File: config.mk
export PLATFORM = asap7
export DESIGN_NAME = spi_xfer_arbiter
export DESIGN_NICKNAME = d
export VERILOG_FILES = /design/src/rtl/spi_xfer_arbiter.sv
export SDC_FILE = /design/constraint.sdc
export NUM_CORES = 1
export LEC_CHECK = 0
export BUFFER_PORTS_ARGS = -buffer_cell BUFx2_ASAP7_75t_R
export CAP_MARGIN = 20
export CORE_ASPECT_RATIO = 1.4
export CORE_MARGIN = 1
export CORE_UTILIZATION = 60
export CORNER = BC
export CTS_CLUSTER_DIAMETER = 5
export DETAILED_ROUTE_END_ITERATION = 8
export GPL_TIMING_DRIVEN = 0
export PLACE_DENSITY = 0.94
export SLEW_MARGIN = 10
export SYNTH_ARGS = -nofsm -noshare
export SYNTH_HDL_FRONTEND = slang
export SYNTH_SLANG_ARGS = --single-unit
File: constraint.sdc
# times in ps, capacitances in fF
create_clock -name PCLK -period 490 [get_ports PCLK]
set_input_delay 24.5 -clock PCLK [delete_from_list [all_inputs] [get_ports PCLK]]
set_output_delay 24.5 -clock PCLK [all_outputs]
set_load 2 [all_outputs]
File: src/rtl/spi_xfer_arbiter.sv
// APB master that initialises the SPI controller and shares its APB port between NREQ byte requesters.
// Optional build macro SPI_IRQ_WAIT_EN: wait for the SPI interrupt instead of polling SR.
module spi_xfer_arbiter #(
    parameter int          NREQ     = 2,
    parameter logic [7:0]  CR1_INIT = 8'h52,
    parameter logic [7:0]  CR2_INIT = 8'h00,
    parameter logic [7:0]  BR_INIT  = 8'h11,
    parameter int          POLL_MAX = 1023
) (
    input  logic              PCLK,
    input  logic              PRESET_n,
    input  logic [NREQ-1:0]   req_i,
    input  logic [8*NREQ-1:0] req_data_i,
    output logic [NREQ-1:0]   gnt_o,
    output logic [NREQ-1:0]   done_o,
    output logic              err_o,
    output logic [7:0]        rx_data_o,
    output logic              init_done_o,
    output logic              PSEL_o,
    output logic              PENABLE_o,
    output logic              PWRITE_o,
    output logic [2:0]        PADDR_o,
    output logic [7:0]        PWDATA_o,
    input  logic [7:0]        PRDATA_i,
    input  logic              PREADY_i,
    input  logic              PSLVERR_i,
    input  logic              spi_interrupt_request_i
);
    localparam int PW = (NREQ > 1) ? $clog2(NREQ) : 1;
    localparam int CW = $clog2(POLL_MAX + 1);

    typedef enum logic [3:0] {
        ST_INIT_CR1 = 4'd0, ST_INIT_CR2 = 4'd1, ST_INIT_BR = 4'd2, ST_IDLE = 4'd3,
        ST_WR_DR = 4'd4, ST_POLL = 4'd5, ST_WAIT_IRQ = 4'd6, ST_RD_DR = 4'd7, ST_DONE = 4'd8
    } state_t;
    // GAP is the mandatory idle cycle that precedes every SETUP.
    typedef enum logic [1:0] {PH_GAP = 2'd0, PH_SETUP = 2'd1, PH_ACCESS = 2'd2} phase_t;

    state_t            state_r, nxt_state;
    phase_t            phase_r, nxt_phase;
    logic [NREQ-1:0]   gnt_r, nxt_gnt, done_r, nxt_done;
    logic [PW-1:0]     owner_r, nxt_owner, ptr_r, nxt_ptr;
    logic [7:0]        tx_r, nxt_tx, rx_r, nxt_rx, pwdata_r, nxt_pwdata;
    logic [CW-1:0]     cnt_r, nxt_cnt, cnt_inc_s;
    logic              err_r, nxt_err, init_done_r, nxt_init_done;
    logic              psel_r, nxt_psel, penable_r, nxt_penable, pwrite_r, nxt_pwrite;
    logic [2:0]        paddr_r, nxt_paddr;
    logic [PW:0]       pick_s;
    logic              acc_done_s, fin_s, fin_err_s, is_acc_s;
    logic [7:0]        fin_rx_s;

    // Round-robin: lowest index at or after ptr with an active request; MSB flags a hit.
    function automatic logic [PW:0] rr_pick(input logic [NREQ-1:0] req, input logic [PW-1:0] ptr);
        logic [PW:0]   res;
        logic [PW-1:0] idx;
        res = '0;
        for (int i = NREQ - 1; i >= 0; i--) begin
            idx = PW'((int'(ptr) + i) % NREQ);
            if (req[idx]) res = {1'b1, idx};
        end
        return res;
    endfunction

    function automatic logic [7:0] byte_sel(input logic [8*NREQ-1:0] data, input logic [PW-1:0] idx);
        logic [7:0] b;
        b = 8'h00;
        for (int k = 0; k < NREQ; k++) begin
            if (PW'(k) == idx) b = data[k*8 +: 8];
        end
        return b;
    endfunction

`ifndef SPI_IRQ_WAIT_EN
    logic unused_irq_s;
    assign unused_irq_s = spi_interrupt_request_i;
`endif

    // Next-state, datapath and registered-output computation.
    always_comb begin
        nxt_state = state_r;  nxt_phase = phase_r;  nxt_gnt = gnt_r;  nxt_owner = owner_r;
        nxt_ptr = ptr_r;  nxt_tx = tx_r;  nxt_cnt = cnt_r;  nxt_done = '0;  nxt_err = 1'b0;
        nxt_rx = rx_r;  nxt_init_done = init_done_r;
        pick_s = rr_pick(req_i, ptr_r);
        acc_done_s = (phase_r == PH_ACCESS) && PREADY_i;
        cnt_inc_s = cnt_r + CW'(1);
        fin_s = 1'b0;  fin_err_s = 1'b0;  fin_rx_s = 8'h00;
        case (phase_r)
            PH_GAP:    nxt_phase = PH_SETUP;
            PH_SETUP:  nxt_phase = PH_ACCESS;
            PH_ACCESS: nxt_phase = acc_done_s ? PH_GAP : PH_ACCESS;
            default:   nxt_phase = PH_GAP;
        endcase
        case (state_r)
            ST_INIT_CR1: nxt_state = acc_done_s ? ST_INIT_CR2 : ST_INIT_CR1;
            ST_INIT_CR2: nxt_state = acc_done_s ? ST_INIT_BR : ST_INIT_CR2;
            ST_INIT_BR: begin
                if (acc_done_s) begin
                    nxt_state = ST_IDLE;
                    nxt_init_done = 1'b1;
                end else begin
                    nxt_state = ST_INIT_BR;
                end
            end
            ST_IDLE: begin
                nxt_phase = PH_GAP;
                if (pick_s[PW]) begin
                    nxt_state = ST_WR_DR;
                    nxt_phase = PH_SETUP;
                    nxt_owner = pick_s[PW-1:0];
                    for (int k = 0; k < NREQ; k++) nxt_gnt[k] = (PW'(k) == pick_s[PW-1:0]);
                    nxt_tx = byte_sel(req_data_i, pick_s[PW-1:0]);
                    nxt_cnt = '0;
                end else begin
                    nxt_state = ST_IDLE;
                end
            end
            ST_WR_DR: begin
                if (acc_done_s && PSLVERR_i) begin
                    fin_s = 1'b1;  fin_err_s = 1'b1;
                end else if (acc_done_s) begin
`ifdef SPI_IRQ_WAIT_EN
                    nxt_state = ST_WAIT_IRQ;
`else
                    nxt_state = ST_POLL;
`endif
                end else begin
                    nxt_state = ST_WR_DR;
                end
            end
            ST_POLL: begin
                if (acc_done_s && PSLVERR_i) begin
                    fin_s = 1'b1;  fin_err_s = 1'b1;
`ifdef SPI_IRQ_WAIT_EN
                end else if (acc_done_s) begin
                    nxt_state = ST_RD_DR;
`else
                end else if (acc_done_s) begin
                    nxt_cnt = cnt_inc_s;
                    if (PRDATA_i[7]) begin
                        nxt_state = ST_RD_DR;
                    end else if (cnt_inc_s >= CW'(POLL_MAX)) begin
                        fin_s = 1'b1;  fin_err_s = 1'b1;
                    end else begin
                        nxt_state = ST_POLL;
                    end
`endif
                end else begin
                    nxt_state = ST_POLL;
                end
            end
            ST_WAIT_IRQ: begin
`ifdef SPI_IRQ_WAIT_EN
                if (spi_interrupt_request_i) begin
                    nxt_state = ST_POLL;
                    nxt_phase = PH_SETUP;
                end else begin
                    nxt_phase = PH_GAP;
                    nxt_cnt = cnt_inc_s;
                    if (cnt_inc_s >= CW'(POLL_MAX)) begin
                        fin_s = 1'b1;  fin_err_s = 1'b1;
                    end else begin
                        nxt_state = ST_WAIT_IRQ;
                    end
                end
`else
                nxt_state = ST_IDLE;
                nxt_phase = PH_GAP;
`endif
            end
            ST_RD_DR: begin
                if (acc_done_s) begin
                    fin_s = 1'b1;
                    fin_err_s = PSLVERR_i;
                    fin_rx_s = PSLVERR_i ? 8'h00 : PRDATA_i;
                end else begin
                    nxt_state = ST_RD_DR;
                end
            end
            ST_DONE: begin
                nxt_state = ST_IDLE;
                nxt_phase = PH_GAP;
                nxt_gnt = '0;
            end
            default: begin
                nxt_state = ST_INIT_CR1;
                nxt_phase = PH_GAP;
            end
        endcase
        // Completion: pulse done to the owner (grant stays up through the pulse) and rotate the pointer.
        if (fin_s) begin
            nxt_state = ST_DONE;
            nxt_phase = PH_GAP;
            nxt_done = gnt_r;
            nxt_err = fin_err_s;
            nxt_rx = fin_rx_s;
            nxt_ptr = (owner_r == PW'(NREQ - 1)) ? {PW{1'b0}} : owner_r + PW'(1);
        end else begin
            nxt_done = '0;
        end
        case (nxt_state)
            ST_INIT_CR1: begin is_acc_s = 1'b1; nxt_paddr = 3'd0; nxt_pwrite = 1'b1; nxt_pwdata = CR1_INIT; end
            ST_INIT_CR2: begin is_acc_s = 1'b1; nxt_paddr = 3'd1; nxt_pwrite = 1'b1; nxt_pwdata = CR2_INIT; end
            ST_INIT_BR:  begin is_acc_s = 1'b1; nxt_paddr = 3'd2; nxt_pwrite = 1'b1; nxt_pwdata = BR_INIT;  end
            ST_WR_DR:    begin is_acc_s = 1'b1; nxt_paddr = 3'd5; nxt_pwrite = 1'b1; nxt_pwdata = nxt_tx;   end
            ST_POLL:     begin is_acc_s = 1'b1; nxt_paddr = 3'd3; nxt_pwrite = 1'b0; nxt_pwdata = 8'h00;    end
            ST_RD_DR:    begin is_acc_s = 1'b1; nxt_paddr = 3'd5; nxt_pwrite = 1'b0; nxt_pwdata = 8'h00;    end
            default:     begin is_acc_s = 1'b0; nxt_paddr = 3'd0; nxt_pwrite = 1'b0; nxt_pwdata = 8'h00;    end
        endcase
        nxt_psel = is_acc_s && ((nxt_phase == PH_SETUP) || (nxt_phase == PH_ACCESS));
        nxt_penable = is_acc_s && (nxt_phase == PH_ACCESS);
        if (!nxt_psel) begin
            nxt_paddr = 3'd0;  nxt_pwrite = 1'b0;  nxt_pwdata = 8'h00;
        end else begin
            nxt_paddr = nxt_paddr;
        end
    end

    // State and output registers.
    always_ff @(posedge PCLK or negedge PRESET_n) begin
        if (!PRESET_n) begin
            state_r <= ST_INIT_CR1;  phase_r <= PH_GAP;  gnt_r <= '0;  done_r <= '0;
            owner_r <= '0;  ptr_r <= '0;  tx_r <= 8'h00;  rx_r <= 8'h00;  cnt_r <= '0;
            err_r <= 1'b0;  init_done_r <= 1'b0;  psel_r <= 1'b0;  penable_r <= 1'b0;
            pwrite_r <= 1'b0;  paddr_r <= 3'd0;  pwdata_r <= 8'h00;
        end else begin
            state_r <= nxt_state;  phase_r <= nxt_phase;  gnt_r <= nxt_gnt;  done_r <= nxt_done;
            owner_r <= nxt_owner;  ptr_r <= nxt_ptr;  tx_r <= nxt_tx;  rx_r <= nxt_rx;  cnt_r <= nxt_cnt;
            err_r <= nxt_err;  init_done_r <= nxt_init_done;  psel_r <= nxt_psel;  penable_r <= nxt_penable;
            pwrite_r <= nxt_pwrite;  paddr_r <= nxt_paddr;  pwdata_r <= nxt_pwdata;
        end
    end

    assign gnt_o = gnt_r;          assign done_o = done_r;        assign err_o = err_r;
    assign rx_data_o = rx_r;       assign init_done_o = init_done_r;
    assign PSEL_o = psel_r;        assign PENABLE_o = penable_r;  assign PWRITE_o = pwrite_r;
    assign PADDR_o = paddr_r;      assign PWDATA_o = pwdata_r;
endmodule

==> impl_metrics.yaml, run 1 <==
worst_setup_path:
  reg2reg_depth: 7
  r2r_setup_slack_ps: 223
  crit_fanout: 10
  worstSetupPathType: "flop to flop"
  crit_path_end_kind: "flop"
  critPathLaunchType: "flop"
  critPathArrivalTime_ps: 298
  crit_required_ps: 521
layout:
  diodes: 0
  final_cell_mix: "BUFx2, INVx1, DFFASRHQNx1, TIEHIx1"
  fin_nets: 448
  areaGrowthSynthToFinish_pct: 25.4
  final_common_cell: "BUFx2"
  drive_gt1_frac: 0.361
  num-fill-cells: 312
power_and_ir_drop:
  p_sw_uw: 246
  comb_power_share: 0.474
  peakVddDrop_mv: 3.18
  power_density_nw_per_um2: 12900
  p_int_uw: 405
  p_leak_uw: 0.0244
  pwr-share-clk: 0.119
  switching_share: 0.378
  power.sequential.fraction: 0.407
global_route:
  grt.overflow.total: 0
  grt_use_total: 0.0922
  grt_max_degree: 54
  grt_pass1_wl_mm: 1.24
  grt_pass1_vias: 2813
logic_synthesis:
  ys_warn_count: 1
  netlist_instances: 286
  ys_seq_area_frac: 0.497
  syn_area_um2: 40.4
  post_synth.cell_area_avg_um2: 0.141
  synth_cell_types: 30
  synthArstFlopShare: 1.00
  ys_seq_elements: 53
  ys.flop_type: "DFFASRHQNx1"
route:
  wl_m3_um: 417
  drt_pass1_iterations: 4
  wl_m4_um: 84
  wl_m2_um: 237
  drc: 0
  dr.first_iter.drc_count: 60
  drt-total-wl_um: 769
  ant_nets: 0
  vias: 2995
  wl_per_cell_um: 1.58
  via_per_inst: 6.14
floorplanning:
  num_rows: 35
  core_area_um2: 64.8
  die_width_um: 8.94
  ios: 59
  chipHeight_um: 11.7
  die_area_um2: 105
  initial_core_util: 0.624
sta:
  worstMarginPinSlew_ps: 194
  skew_ps: 5.01
  period_share: 0.544
  maxSlewHeadroom: 0.394
  finalSetupTns_ps: 0
  hold_violations: 0
  slew_violations: 0
  whs_ps: 1.00
  setup_viol: 0
  max_freq_mhz: 3750
  rsz0062_at_grt: "no"
  min_period_ps: 267
placement:
  hpwl_um: 581
  gp_congestion: 0.515
  io_buffers: 57
clock_tree:
  clockBufferDepth: 2
  cts.htree.levels: 2
  cts_root_buffer: "BUFx2"
  clk_latency_ps: 43
  postCtsSetupRepairBufs: 0
  numCtsBuffers: 5
  tritoncts: "built"
  clk_pin_slew_ps: 35
  cts.sinks: 53
run:
  maxCapViolCount: 0
min_path:
  holdCritPathClass: "primary input to async pin"
run_status:
  status: "complete, no violations"
state kept, by name, summed over array words and instances, names as in the netlist:
name,flops
cnt_r,10
PWDATA_o,8
rx_data_o,8
tx_r,8
state_r,4
PADDR_o,3
done_o,2
gnt_o,2
PENABLE_o,1
PSEL_o,1
PWRITE_o,1
err_o,1
init_done_o,1
owner_r,1
phase_r,1
ptr_r,1
metrics by stage:
stage          total power (uW)  setup WS [ps]  std cells  utilization  instance area, um^2
4_1_cts                     650            224        481        0.774                 50.2
3_3_place_gp                568            231        465        0.754                 48.9
3_5_place_dp                574            230        465        0.754                 48.9
2_1_floorplan               511            248        338            -                 42.7
6_report                    651            223        488        0.782                 50.7
5_1_grt                     673            216        488        0.782                 50.7
area by class of cell:
class                           count  area, um^2  share of cell area
Multi-Input combinational cell    164        16.9               0.333
Clock inverter                      2       0.160             0.00316
Timing Repair Buffer               72        5.25               0.104
Clock buffer                        6       0.539              0.0106
Inverter                           56        2.52              0.0498
Buffer                             12       0.875              0.0173
Sequential cell                    53        20.1               0.396
Tap cell                           70        2.04              0.0403
Tie cell                           53        2.32              0.0457
critical path: stages (launching register included):
cell	delay, ps
DFFASRHQNx1	64
OR4x1	33
OR5x1	33
OR5x1	36
AND3x2	26
INVx6	13
OA211x2	26
AO211x2	18
power groups by stage:
stage | Combinational (uW) | Sequential, uW | Clock [uW]
6_report | 309 | 265 | 77.6
5_1_grt | 322 | 269 | 82.0
4_1_cts | 307 | 265 | 78.1
3_5_place_dp | 304 | 270 | 0
3_3_place_gp | 300 | 268 | 0
2_1_floorplan | 247 | 264 | 0
layer usage:
layer,up-vias,share of wire,global-route usage
M2,1599,0.31,0.181
M6,0,0,0
M7,-,0,0
M1,1157,-,-
M4,34,0.11,0.0333
M3,205,0.54,0.206
M5,0,0.036,0.0288
synth_stat cells, types with 5 or more instances:
cell type	count	share of area
INVx1	55	0.060
OA211x2	12	0.035
NAND2x1	23	0.050
OAI21x1	6	0.017
BUFx2	12	0.022
OR3x1	7	0.015
DFFASRHQNx1	53	0.50
OA21x2	8	0.020
AND2x2	16	0.035
OR4x1	6	0.015
XNOR2x2	5	0.020
AND3x1	10	0.022
AND4x1	5	0.013
OR2x2	8	0.017
AO21x1	23	0.050
AO22x1	8	0.026
AOI21x1	8	0.023
worst paths after layout:
path / startpoint / end
setup reg to reg: cnt_r[4] / PWDATA_o[4]
hold / removal: PRESET_n / rx_data_o[2]
setup / recovery: cnt_r[4] / PWDATA_o[4]
min in group PCLK: req_data_i[10] / tx_r[2]
max in group asynchronous: PRESET_n / err_o
hold reg to reg: tx_r[6] / tx_r[6]
kinds of logic (layout without fill, tap and decap cells):
logic type | after synthesis | after routing | synth area share
compound gates | 72 | 72 | 0.198
xor+xnor | 5 | 5 | 0.0198
buf+inv | 68 | 148 | 0.0841
flops | 53 | 53 | 0.497
other cells | 1 | 53 | 0.00108
simple gates | 87 | 87 | 0.199
timing repair:
item | 4_1_cts | 5_1_grt
hold buffers | 8 | 7
hold endpoints to repair | 8 | 7
resized for setup | 0 | 0
No activity file was read; power rests on OpenSTA's default activity.
==> run 2: changes to the inputs <==
- ABC_AREA: default -> 1
- CORE_UTILIZATION: 60 -> 56
- PLACE_DENSITY: 0.94 -> 0.89
- clock period: 490 -> 280 ps (I/O delays scaled with it)
==> impl_metrics.yaml, run 2 <==
placement:
  io_buffers: 57
  hpwl_um: 597
  dp_cells: 490
  gp_congestion: 0.552
floorplanning:
  initial_core_util: 0.579
  num_rows: 37
  core_area_um2: 72.8
  chipHeight_um: 12.3
  die_width_um: 9.34
  ios: 59
  die_area_um2: 115
clock_tree:
  tritoncts: "built"
  cts.sinks: 53
  clk_pin_slew_ps: 38
  clockBufferDepth: 2
  postCtsSetupRepairBufs: 0
  numCtsBuffers: 5
  cts.htree.levels: 2
  cts_root_buffer: "BUFx2"
  clk_latency_ps: 45
layout:
  diodes: 0
  drive_gt1_frac: 0.333
  fin_nets: 486
  regMostFlops: "cnt_r"
  final_cell_mix: "BUFx2, INVx1, DFFASRHQNx1, TIEHIx1, AO21x1"
  seq_area_um2: 20.1
  areaGrowthSynthToFinish_pct: 27.8
  num-fill-cells: 349
  final_common_cell: "BUFx2"
  multi_input_area_um2: 18.2
  largest_reg_flops: 10
  stdcell_count: 530
sta:
  hold_violations: 0
  rsz0062_at_grt: "no"
  max_freq_mhz: 3780
  finalSetupTns_ps: 0
  slew_violations: 0
  worstMarginPinSlew_ps: 178
  period_share: 0.945
  skew_ps: 4.89
  maxSlewHeadroom: 0.443
  min_period_ps: 264
  setup_viol: 0
route:
  wl_per_cell_um: 1.46
  ant_nets: 0
  drt-total-wl_um: 773
  drc: 0
  dr.first_iter.drc_count: 34
  drt_pass1_iterations: 4
  vias: 3011
  wl_m3_um: 428
  via_per_inst: 5.68
  wl_m4_um: 64
  wl_m2_um: 236
worst_setup_path:
  critical_path.max_stage_delay_ps: 63
  crit_top_cell: "NAND2x2"
  worstSetupPathType: "flop to flop"
  crit_path_end_kind: "flop"
  crit_fanout: 9
  crit_required_ps: 311
  cpMaxStageDelayCell: "DFFASRHQNx1"
  path_buf_inv: 2
  critPathArrivalTime_ps: 295
  critPathTopFamily: "simple AND/OR/NAND/NOR gates"
  cp_cell_sequence: "NOR2x2, NAND2x2, INVx4, NAND2x2, XNOR2x1, NOR3x1, AOI21x1, OAI21x1, BUFx6f, NOR3x2, NOR2x2, NAND2x2"
  critPathLaunchType: "flop"
logic_synthesis:
  netlist_instances: 307
  ys_seq_elements: 53
  synth_most_common_cell: "INVx1"
  yosys.area.top_type: "DFFASRHQNx1"
  post_synth.cell_area_avg_um2: 0.137
  ys_seq_area_frac: 0.476
  synth_area_leaders: "DFFASRHQNx1, INVx1, AO21x1"
  ys.flop_type: "DFFASRHQNx1"
  ys_warn_count: 1
  synthArstFlopShare: 1.00
  syn_area_um2: 42.2
  synth_top_area_frac: 0.476
  synth.top_cells.by_count: "INVx1, DFFASRHQNx1, AO21x1, NOR2x1, NAND2x1"
  synth_cell_types: 30
global_route:
  grt_max_degree: 54
  grt_use_total: 0.0890
  grt_pass1_wl_mm: 1.33
  grt_pass1_vias: 3018
  grt.overflow.total: 0
min_path:
  holdCritPathClass: "primary input to flop"
run_status:
  status: "complete, no violations"
power_and_ir_drop:
  peakVddDrop_mv: 4.46
  p_leak_uw: 0.0254
  power_density_nw_per_um2: 20700
run:
  maxCapViolCount: 0
run 2: worst reg2reg max path, delay by kind of cell (launching register included):
family                 cells  stage delay [ps]
buffers and inverters      2               27
XOR/XNOR                   1               22
flip-flops                 1               63
AO/OA/AOI/OAI              2               21
AND/OR/NAND/NOR            7              118
run 2: layout make-up:
cell class | instances | share of cell area
Timing Repair Buffer | 89 | 0.120
Inverter | 74 | 0.0622
Multi-Input combinational cell | 173 | 0.337
Clock buffer | 6 | 0.0111
Tie cell | 53 | 0.0430
Tap cell | 74 | 0.0400
Buffer | 6 | 0.0103
Clock inverter | 2 | 0.00379
Sequential cell | 53 | 0.373
run 2: path summary, 6_finish.rpt:
| kind | start | endpoint | slack [ps] | depth (start not counted) |
|---|---|---|---|---|
| max | cnt_r[0] | PWRITE_o | 16 | 12 |
| min | req_data_i[2] | tx_r[2] | 3 | 4 |
| max reg2reg | cnt_r[0] | PWRITE_o | 16 | 12 |
| min reg2reg | gnt_o[1] | done_o[1] | 38 | 1 |
| max in group asynchronous | PRESET_n | PADDR_o[0] | 230 | 2 |
| min in group asynchronous | PRESET_n | done_o[0] | 3 | 2 |
run 2: cell families (layout without fill, tap and decap cells):
group           count (synthesis)  in the layout  share of synthesized area
compound gates                 72             72                      0.178
xor+xnor                        3              3                     0.0117
buf+inv                        80            177                     0.0926
flops                          53             53                      0.476
other cells                     1             53                    0.00104
simple gates                   98             98                      0.240
run 2: through the flow:
stage / worst slack [ps] / area [um^2] / utilization / total power (uW) / hold WS (ps)
floorplan: 40.1 / 44.5 / - / 862 / -2.90
global route: 4.69 / 53.9 / 0.740 / 1160 / 0.0539
global placement: 26.8 / 50.8 / 0.697 / 955 / 29.4
detailed placement: 25.1 / 50.8 / 0.697 / 964 / 29.7
CTS: 17.2 / 53.4 / 0.733 / 1120 / 0.398
finish: 15.5 / 53.9 / 0.740 / 1120 / 2.56
run 2: timing repair:
| action | in CTS | in global routing |
|---|---|---|
| hold buffers | 25 | 7 |
| resized for setup | 0 | 0 |
| endpoints found under the hold margin | 21 | 7 |
run 2: report_power, final:
group	leakage (uW)	switching (uW)	total (uW)	internal (uW)
Combinational	0.0191	322	553	231
Clock	0.000609	97.4	153	55.9
Sequential	0.00571	57.7	412	355
run 2: metal layers:
metal | vias to the layer above | track usage | part of all wire
M7 | - | 0 | 0
M4 | 43 | 0.0246 | 0.083
M3 | 165 | 0.200 | 0.55
M2 | 1612 | 0.173 | 0.31
M5 | 0 | 0.0372 | 0.056
M1 | 1191 | - | -
M6 | 0 | 0 | 0
==> run 3: changes to the inputs <==
- CELL_PAD_IN_SITES_DETAIL_PLACEMENT: default -> 0
- CELL_PAD_IN_SITES_GLOBAL_PLACEMENT: default -> 1
- CORE_UTILIZATION: 56 -> 45
- PLACE_DENSITY: 0.89 -> 0.9
==> impl_metrics.yaml, run 3 (same netlist as run 2, synthesis figures left out) <==
route:
  wl_per_cell_um: 1.40
  via_per_inst: 5.46
  wl_m2_um: 241
  vias: 2900
  drc: 0
  ant_nets: 0
  dr.first_iter.drc_count: 35
  wl_m3_um: 401
  wl_m4_um: 70
  drt_pass1_iterations: 2
  drt-total-wl_um: 742
floorplanning:
  core_area_um2: 92.5
  chipHeight_um: 13.5
  num_rows: 42
  initial_core_util: 0.456
  die_area_um2: 137
  die_width_um: 10.2
  ios: 59
worst_setup_path:
  crit_path_end_kind: "flop"
  crit_fanout: 9
  crit_required_ps: 312
  worstSetupPathType: "flop to flop"
  crit_top_cell: "NAND2x2"
  cp_cell_sequence: "NOR2x2, NAND2x2, INVx4, NAND2x2, XNOR2x1, NOR3x1, AOI21x1, OAI21x1, BUFx6f, NOR3x2, NOR2x2, NAND2x2"
  critical_path.max_stage_delay_ps: 59
  critPathArrivalTime_ps: 290
  r2r_setup_slack_ps: 22
  r2r-end: "PWRITE_o"
  reg2reg_from: "cnt_r[0]"
  critPathLaunchType: "flop"
  reg2reg_depth: 12
  cpMaxStageDelayCell: "DFFASRHQNx1"
layout:
  fin_util: 0.579
  drive_gt1_frac: 0.320
  multi_input_area_um2: 18.2
  seq_area_um2: 20.1
  num-fill-cells: 521
  final_cell_mix: "BUFx2, INVx1, DFFASRHQNx1, TIEHIx1, AO21x1"
  regMostFlops: "cnt_r"
  areaGrowthSynthToFinish_pct: 26.8
  stdcell_count: 531
  largest_reg_flops: 10
  diodes: 0
  fin_nets: 477
  final_common_cell: "BUFx2"
sta:
  hold_violations: 3
  skew_ps: 3.41
  max_freq_mhz: 3870
  period_share: 0.922
  setup_viol: 0
  finalSetupTns_ps: 0
  slew_violations: 0
  worstMarginPinSlew_ps: 181
  min_period_ps: 258
  rsz0062_at_grt: "no"
  maxSlewHeadroom: 0.434
  whs_ps: -1.41
power_and_ir_drop:
  p_leak_uw: 0.0250
  power.sequential.fraction: 0.371
  switching_share: 0.427
  comb_power_share: 0.495
  power_density_nw_per_um2: 20700
  peakVddDrop_mv: 6.01
  p_sw_uw: 472
  pwr-share-clk: 0.133
  p_int_uw: 634
  finalPower_uw: 1110
clock_tree:
  tritoncts: "built"
  clk_pin_slew_ps: 23
  numCtsBuffers: 5
  cts.htree.levels: 2
  clk_latency_ps: 45
  clockBufferDepth: 2
  postCtsSetupRepairBufs: 0
  cts_root_buffer: "BUFx4"
  cts.sinks: 53
  cts_resized: 0
global_route:
  grt_max_degree: 54
  grt_pass1_vias: 2862
  grt_pass1_wl_mm: 1.25
  grt_use_total: 0.0717
  grt.overflow.total: 0
placement:
  io_buffers: 57
  gp_congestion: 0.535
  hpwl_um: 574
  dp_cells: 500
run_status:
  violations: "negative hold slack"
  status: "finished, violations left"
min_path:
  holdCritPathClass: "primary input to async pin"
run:
  maxCapViolCount: 0
==> run 3: worst max-delay path by stage <==
| stage | from | to | slack (ps) | depth (start not counted) |
|---|---|---|---|---|
| after floorplan | cnt_r[0] | PWRITE_o | 40 | 12 |
| after global placement | cnt_r[0] | PWRITE_o | 26 | 12 |
| after detailed placement | cnt_r[0] | PWRITE_o | 26 | 12 |
| after CTS | cnt_r[0] | PWRITE_o | 21 | 12 |
| after global routing | cnt_r[0] | PWRITE_o | 11 | 12 |
| final | cnt_r[0] | PWRITE_o | 22 | 12 |
==> run 3: repair_timing <==
item | 4_1_cts | 5_1_grt
hold endpoints to repair | 16 | 0
hold buffers | 23 | 0
setup endpoints to repair | 0 | 0
==> run 3: critical path: cells and delay by family, from the launching register on <==
kind	cells	cell delay, ps
AOI/OAI and AO/OA	2	21
xor gates and xnor gates	1	21
buffers and inverters	2	27
DFF	1	59
and+or+nand+nor	7	113
==> run 3: layer usage <==
layer / global-route usage / part of all wire / up-vias
M1: - / - / 1174
M2: 0.137 / 0.32 / 1551
M3: 0.156 / 0.54 / 148
M4: 0.0317 / 0.094 / 27
M5: 0.0245 / 0.039 / 0
M6: 0 / 0 / 0
M7: 0 / 0 / -
==> run 3: area by class of cell <==
type / count / area share
Tie cell: 53 / 0.0433
Inverter: 74 / 0.0627
Sequential cell: 53 / 0.375
Clock inverter: 3 / 0.00490
Clock buffer: 5 / 0.00953
Timing Repair Buffer: 80 / 0.109
Tap cell: 84 / 0.0458
Multi-Input combinational cell: 173 / 0.339
Buffer: 6 / 0.0104
==> run 3: power by group through the flow <==
stage / sequential, uW / clock, uW / combinational [uW]
floorplan: 413 / 0 / 449
global placement: 418 / 0 / 539
detailed placement: 419 / 0 / 543
CTS: 412 / 151 / 553
global route: 416 / 158 / 577
finish: 411 / 147 / 548
==> run 3: stage by stage <==
stage | area (um^2) | setup slack, ps
floorplan | 44.5 | 40.1
global placement | 51.1 | 26.5
detailed placement | 51.1 | 25.8
CTS | 53.5 | 21.3
global route | 53.5 | 11.1
finish | 53.5 | 21.9
